===== config.mk =====
export PLATFORM = asap7
export DESIGN_NAME = tros_readout_rx
export DESIGN_NICKNAME = d
export VERILOG_FILES = /design/src/rtl/tros_readout_rx.sv
export SDC_FILE = /design/constraint.sdc
export NUM_CORES = 1
export LEC_CHECK = 0
export BUFFER_PORTS_ARGS = -buffer_cell BUFx2_ASAP7_75t_R
export CORE_MARGIN = 1
export CORE_UTILIZATION = 42
export CORNER = WC
export CTS_CLUSTER_SIZE = 14
export DETAILED_ROUTE_END_ITERATION = 10
export HOLD_SLACK_MARGIN = 12.0
export PLACE_DENSITY = 0.68
export SLEW_MARGIN = 15
export SYNTH_ARGS = -nofsm -noshare
export SYNTH_HDL_FRONTEND = slang
export SYNTH_SLANG_ARGS = --single-unit

===== constraint.sdc =====
# times in ps, capacitances in fF
create_clock -name clk -period 780 [get_ports clk]
set_input_delay 117 -clock clk [delete_from_list [all_inputs] [get_ports clk]]
set_output_delay 117 -clock clk [all_outputs]
set_load 1 [all_outputs]

===== src/rtl/tros_readout_rx.sv =====
// Receive side of the ring-oscillator counter readout link.
// A start request sends a one-cycle latch_counter pulse together with the
// selected counter index. The returned serial frame is then deserialised:
// a 4-bit header 1010, then LENGTH payload bits, MSB first.
module tros_readout_rx #(
    parameter int LENGTH     = 20,
    parameter int PIPE_DELAY = 0
) (
    input  logic              clk,
    input  logic              reset,
    input  logic              start,
    input  logic [1:0]        sel,
    output logic              latch_counter,
    output logic [1:0]        counter_select,
    input  logic              data_in,
    output logic              busy,
    output logic [LENGTH-1:0] count,
    output logic [1:0]        count_sel,
    output logic              count_valid,
    output logic              hdr_error
);

    localparam int BW = (LENGTH > 1) ? $clog2(LENGTH) : 1;
    localparam int WW = (PIPE_DELAY > 0) ? $clog2(PIPE_DELAY + 1) : 1;
    localparam logic [3:0]    HDR_PATTERN = 4'b1010;
    localparam logic [BW-1:0] LAST_BIT    = BW'(LENGTH - 1);
    localparam logic [WW-1:0] WAIT_LAST   = WW'((PIPE_DELAY > 0) ? PIPE_DELAY - 1 : 0);

    typedef enum logic [2:0] {
        IDLE  = 3'd0,
        LATCH = 3'd1,
        WAIT  = 3'd2,
        HDR   = 3'd3,
        DATA  = 3'd4
    } state_t;

    state_t            state;
    state_t            state_nxt;
    logic [BW-1:0]     bit_cnt;
    logic [1:0]        hdr_idx;
    logic [WW-1:0]     wait_cnt;
    logic [LENGTH-1:0] shift;
    logic              hdr_bad;
    logic              last_bit;
    logic              wait_done;

    // Decode helpers: header bits are checked MSB first, so index 0 maps to bit 3.
    always_comb begin
        hdr_bad   = (data_in != HDR_PATTERN[~hdr_idx]);
        last_bit  = (bit_cnt == LAST_BIT);
        wait_done = (wait_cnt == WAIT_LAST);
    end

    // State register.
    always_ff @(posedge clk) begin
        if (reset) begin
            state <= IDLE;
        end else begin
            state <= state_nxt;
        end
    end

    // Next-state logic; start outside IDLE is dropped, not queued.
    always_comb begin
        state_nxt = state;
        case (state)
            IDLE:    if (start) state_nxt = LATCH;
            LATCH:   state_nxt = (PIPE_DELAY == 0) ? HDR : WAIT;
            WAIT:    if (wait_done) state_nxt = HDR;
            HDR: begin
                if (hdr_bad) begin
                    state_nxt = IDLE;
                end else if (hdr_idx == 2'd3) begin
                    state_nxt = DATA;
                end
            end
            DATA:    if (last_bit) state_nxt = IDLE;
            default: state_nxt = IDLE;
        endcase
    end

    // Output decode from the current state.
    always_comb begin
        busy = (state != IDLE);
    end

    // Registered outputs, counters and payload shift register.
    always_ff @(posedge clk) begin
        if (reset) begin
            latch_counter  <= 1'b0;
            counter_select <= 2'd0;
            count          <= '0;
            count_sel      <= 2'd0;
            count_valid    <= 1'b0;
            hdr_error      <= 1'b0;
            bit_cnt        <= '0;
            hdr_idx        <= 2'd0;
            wait_cnt       <= '0;
            shift          <= '0;
        end else begin
            latch_counter <= (state == IDLE) && start;
            count_valid   <= 1'b0;
            hdr_error     <= 1'b0;
            if ((state == IDLE) && start) begin
                counter_select <= sel;
            end
            case (state)
                LATCH: begin
                    wait_cnt <= '0;
                    hdr_idx  <= 2'd0;
                end
                WAIT: begin
                    wait_cnt <= wait_cnt + WW'(1);
                end
                HDR: begin
                    hdr_idx <= hdr_idx + 2'd1;
                    bit_cnt <= '0;
                    if (hdr_bad) begin
                        hdr_error <= 1'b1;
                    end
                end
                DATA: begin
                    shift   <= {shift[LENGTH-2:0], data_in};
                    bit_cnt <= bit_cnt + BW'(1);
                    if (last_bit) begin
                        count       <= {shift[LENGTH-2:0], data_in};
                        count_sel   <= counter_select;
                        count_valid <= 1'b1;
                    end
                end
                default: ;
            endcase
        end
    end

endmodule

Word level (Yosys, flattened, before mapping)
Index checks and enable logic that the tools add are counted.

storage, ports and cells
  bits in registers = 57
  word-level logic and storage cells = 52

operators by class
  add/subtract/negate cells = 3
  magnitude comparators = 1
  equal/unequal tests = 11
  muxes and demuxes = 13
  bitwise operators = 3
  reduce and logical (&&, ||, !) cells = 10

operators with widths
  cell                   count
  $mux W3                5
  $pmux W3 S5            1
  $pmux W5 S2            1
  $eq A3 B2 Y1 const B   2
  $ne A2 B2 Y1 const B   3
  $reduce_bool A2 Y1     3
  $add A5 B1 Y5 const B  1
  $eq A5 B5 Y1 const B   1
  $pmux W2 S2            1
  $reduce_and A4 Y1      1
  $reduce_or A2 Y1       2
  $eq A3 B1 Y1 const B   1
  $eq A3 B3 Y1 const B   1
  $logic_not A3 Y1       1
  $lt A2 B3 Y1 const B   1
  $mux W1                3
  $ne A3 B3 Y1 const B   1
  $reduce_bool A3 Y1     1
  $add A2 B1 Y2 const B  1
  $bmux W1 S2            1
  $eq A2 B2 Y1 const B   1
  $not A1 Y1             2
  $not A2 Y2             1
  $pmux W1 S2            1
  other kinds (4)        4

Logic depth before layout (Yosys ltp)
  depth in word-level cells = 6
  mapped depth = 7
  depth with buffers taken out = 4

Worst setup path after synthesis
Ideal clock, no wire load.

  path kind = flip-flop to flip-flop
  start point = reg bit_cnt[2]
  end point = reg count[14]
  library setup time = 26.8 ps
  arrival = 358.2 ps
  slack = 395.0 ps
  cell stages (with the launch flop) = 7
  buffers on the path = 2
  period minus slack after synthesis = 385.0 ps
  cells stage by stage = DFFHQNx1 -> INVx2 -> OR5x2 -> NOR2x1 -> BUFx3 -> OA211x2 -> BUFx6f

between the ends
  cells in the longest elaborated chain, start to end = 2

RTL lines
  what                                line  RTL
  start: declaration                  39    logic [BW-1:0] bit_cnt;
  start signal: assignment            124   bit_cnt <= bit_cnt + BW'(1);
  $eq A5 B5 Y1                        50    last_bit = (bit_cnt == LAST_BIT);
  $reduce_and A2 Y1 (no source line)  -
  end signal: assignment              126   count <= {shift[LENGTH-2:0], data_in};
  end: declaration                    17    output logic [LENGTH-1:0] count,

Every way passes these cells.
A chain may end at the register's enable or synchronous reset.

Final worst setup path
  start point = reg state[2]
  end point = out busy

between the ends
  cells in the longest elaborated chain, start to end = 1

RTL lines
  what                      line  RTL
  start: declaration        37    state_t state;
  start signal: assignment  59    state <= state_nxt;
  $reduce_bool A3 Y1        84    busy = (state != IDLE);
  end: declaration          16    output logic busy,

Every way passes these cells.

==> impl_metrics.toml <==
[global_routing]
grt_overflow = 0
grt_max_degree = 52
grt_pass1_wl_um = 982
grt_pass1_vias = 2282
grt_util_all_layers_pct = 5.493

[placed_design]
placed_area_um2 = 38.72
hpwl_um = 376.8
dpl_worst_slack_ps = 226.9
placed_cells = 365
io_buffer_count = 33
gp_congestion = 0.4887

[layout]
post-route-util_pct = 42.74
syn2layout_area_growth_pct = -0.03619
area.sequential_um2 = 16.62
fin_nets = 312
stdcell_count = 383
diodes = 0
fin_area_um2 = 40.61
layout-drive-gt1-share_pct = 37.62
multi_input_area_um2 = 15.03
fill_cells = 491

[logic_synthesis]
syn-num-nets = 331
netlist_area_um2 = 40.62
synth_area_leader_cell = "DFFHQNx1"
syn_avg_cell_area_um2 = 0.1250
yosysSeqAreaShare_pct = 40.92
synth_seq_cells = 57
synthArstFlopShare_pct = 0
syn_inst = 325
yosys-top-cells-area = "DFFHQNx1 (41%), OA211x2 (14%), OR3x1 (9.9%)"
synth_top_cell_area_share_pct = 40.92
yosys_warnings = 1
synth.distinct_cells = 27
synthFlopType = "DFFHQNx1"

[worst_setup_path]
worstSetupPathType = "reg2out"
endpoint_kind = "primary output"
path_max_fanout = 22
cp-start-kind = "flop"
cp.arrival_ps = 495
crit_required_ps = 663

[clock_tree]
clkLatencyLatePin_ps = 93
postCtsSetupBuffers = 0
cts_buffer_depth = 2
ctsResizeCount = 0
path_clk_slew_ps = 44
htreeDepth = 3
cts_hold_buf = 0
cts_buffers = 9
cts_tree = "done"
root_buffer = "BUFx2"
cts_sinks = 57

[timing]
tns_ps = 0
holdWs_ps = 53.76
slew_headroom_pct = 28.22
tightest_slew_ps = 229.7
clock.fmax_mhz = 1633
finalCritPeriodShare_pct = 78.49
post-route-min-period_ps = 612.2
worst_slack_ps = 167.8
rsz0062_at_grt = "no"
hold_violations = 0
setup_viol = 0
skew_ps = 7.474
slew_violations = 0

[status]
status = "complete, no violations"

[job]
cap_violations = 0

[die]
die_y_um = 11.83
die_area_um2 = 140.0
die_x_um = 11.83
core_um2 = 95.00
rows = 36
initial_core_util_pct = 42.76
ioPinCount = 34

[power]
p_switching_uw = 34.33
pwr-share-comb_pct = 10.9
power.share.sequential_pct = 52.4
p_clk_share_pct = 36.7
peakVddDrop_mv = 0.9458
p_leak_nw = 527.0
power_uw = 138.8
p_sw_share_pct = 24.74
power.density_nw_per_um2 = 3418
intPower_uw = 103.9

[drt]
antenna_left = 0
via_count = 2393
dr.pass1.iters = 4
drt_iter0_markers = 123
wl_um = 584
drc_errors = 0
via_per_inst = 6.248
wl_per_cell_um = 1.525

[min_path]
hold_class = "in2reg"
## power groups by stage
stage	combinational (mW)	sequential [mW]	clock, mW
finish	0.0151	0.0728	0.0509
floorplan	0.0157	0.0746	0
detailed placement	0.0151	0.0757	0
CTS	0.0151	0.0728	0.0515
global placement	0.0150	0.0757	0
global route	0.0161	0.0729	0.0538
## critical path: stages, from the launching register on
cell	delay, ps
DFFHQNx1	180
BUFx2	97
AND3x1	69
INVx1	20
BUFx2	32
## sequential cells by signal, indices dropped and copies added, names as in the netlist
register,cells
hdr_idx,2
counter_select,2
wait_cnt,1
count_valid,1
count_sel,2
bit_cnt,5
hdr_error,1
state,3
shift,19
count,20
latch_counter,1
## worst paths after layout
check        slack [ps]                       end                     from  cells past startpoint
max                 168                      busy    state[2]$_SDFFE_PP0P_                      4
max reg2reg         219    count[10]$_SDFFE_PP0P_    state[1]$_SDFFE_PP0P_                      4
min                  54  latch_counter$_SDFF_PP0_                    start                      2
min reg2reg          97   bit_cnt[3]$_SDFFE_PP0P_  bit_cnt[3]$_SDFFE_PP0P_                      1
## cell usage in the layout, fill, tap and decap left out
master / Yosys / routed
OR3x1: 46 / 46
OA211x2: 48 / 48
BUFx4f: 1 / 4
AND2x2: 4 / 4
BUFx2: 41 / 45
AND4x1: 2 / 2
AO32x1: 1 / 1
NAND2x2: 1 / 1
AND3x1: 6 / 6
OR5x2: 2 / 2
AOI211x1: 1 / 1
AO21x1: 6 / 6
NOR3x1: 2 / 2
OAI21x1: 1 / 1
DFFHQNx1: 57 / 57
NAND2x1: 7 / 7
INVx1: 54 / 53
INVx2: 2 / 3
OR4x1: 1 / 1
OA21x2: 4 / 4
XOR2x2: 1 / 1
OR2x2: 1 / 1
XNOR2x2: 1 / 1
NOR2x1: 5 / 5
BUFx10: 0 / 3
AOI21x1: 6 / 6
## kinds of logic (layout without fill, tap and decap cells)
family / Yosys count / count (layout) / share of synthesized area [%]
buffers and inverters: 122 / 108 / 22.07
and+or+nand+nor: 77 / 77 / 17.41
AOI/OAI and AO/OA: 67 / 67 / 18.81
DFF: 57 / 57 / 40.92
xor gates and xnor gates: 2 / 2 / 0.7897
## cell usage after synthesis, types with 4 or more instances
cell type,count
OR3x1,46
BUFx2,41
NOR2x1,5
AO21x1,6
AND3x1,6
OA211x2,48
BUFx6f,22
INVx1,54
NAND2x1,7
DFFHQNx1,57
AND2x2,4
OA21x2,4
AOI21x1,6
## metal layers
layer	up-vias	track usage (%)	routed length, µm
M7	-	0	0
M6	0	0	0
M5	0	3.102	28
M4	36	2.239	37
M3	78	10.18	279
M2	1277	11.66	237
M1	1002	-	-
## area by class of cell
type	instances	area share (%)
clock buffer	16	4.057
timing repair buffer	36	6.679
multi-input combinational	146	37.02
sequential	57	40.93
tap	72	5.171
inverter	56	6.140
Note: power is estimated with default switching activity, not from simulation.
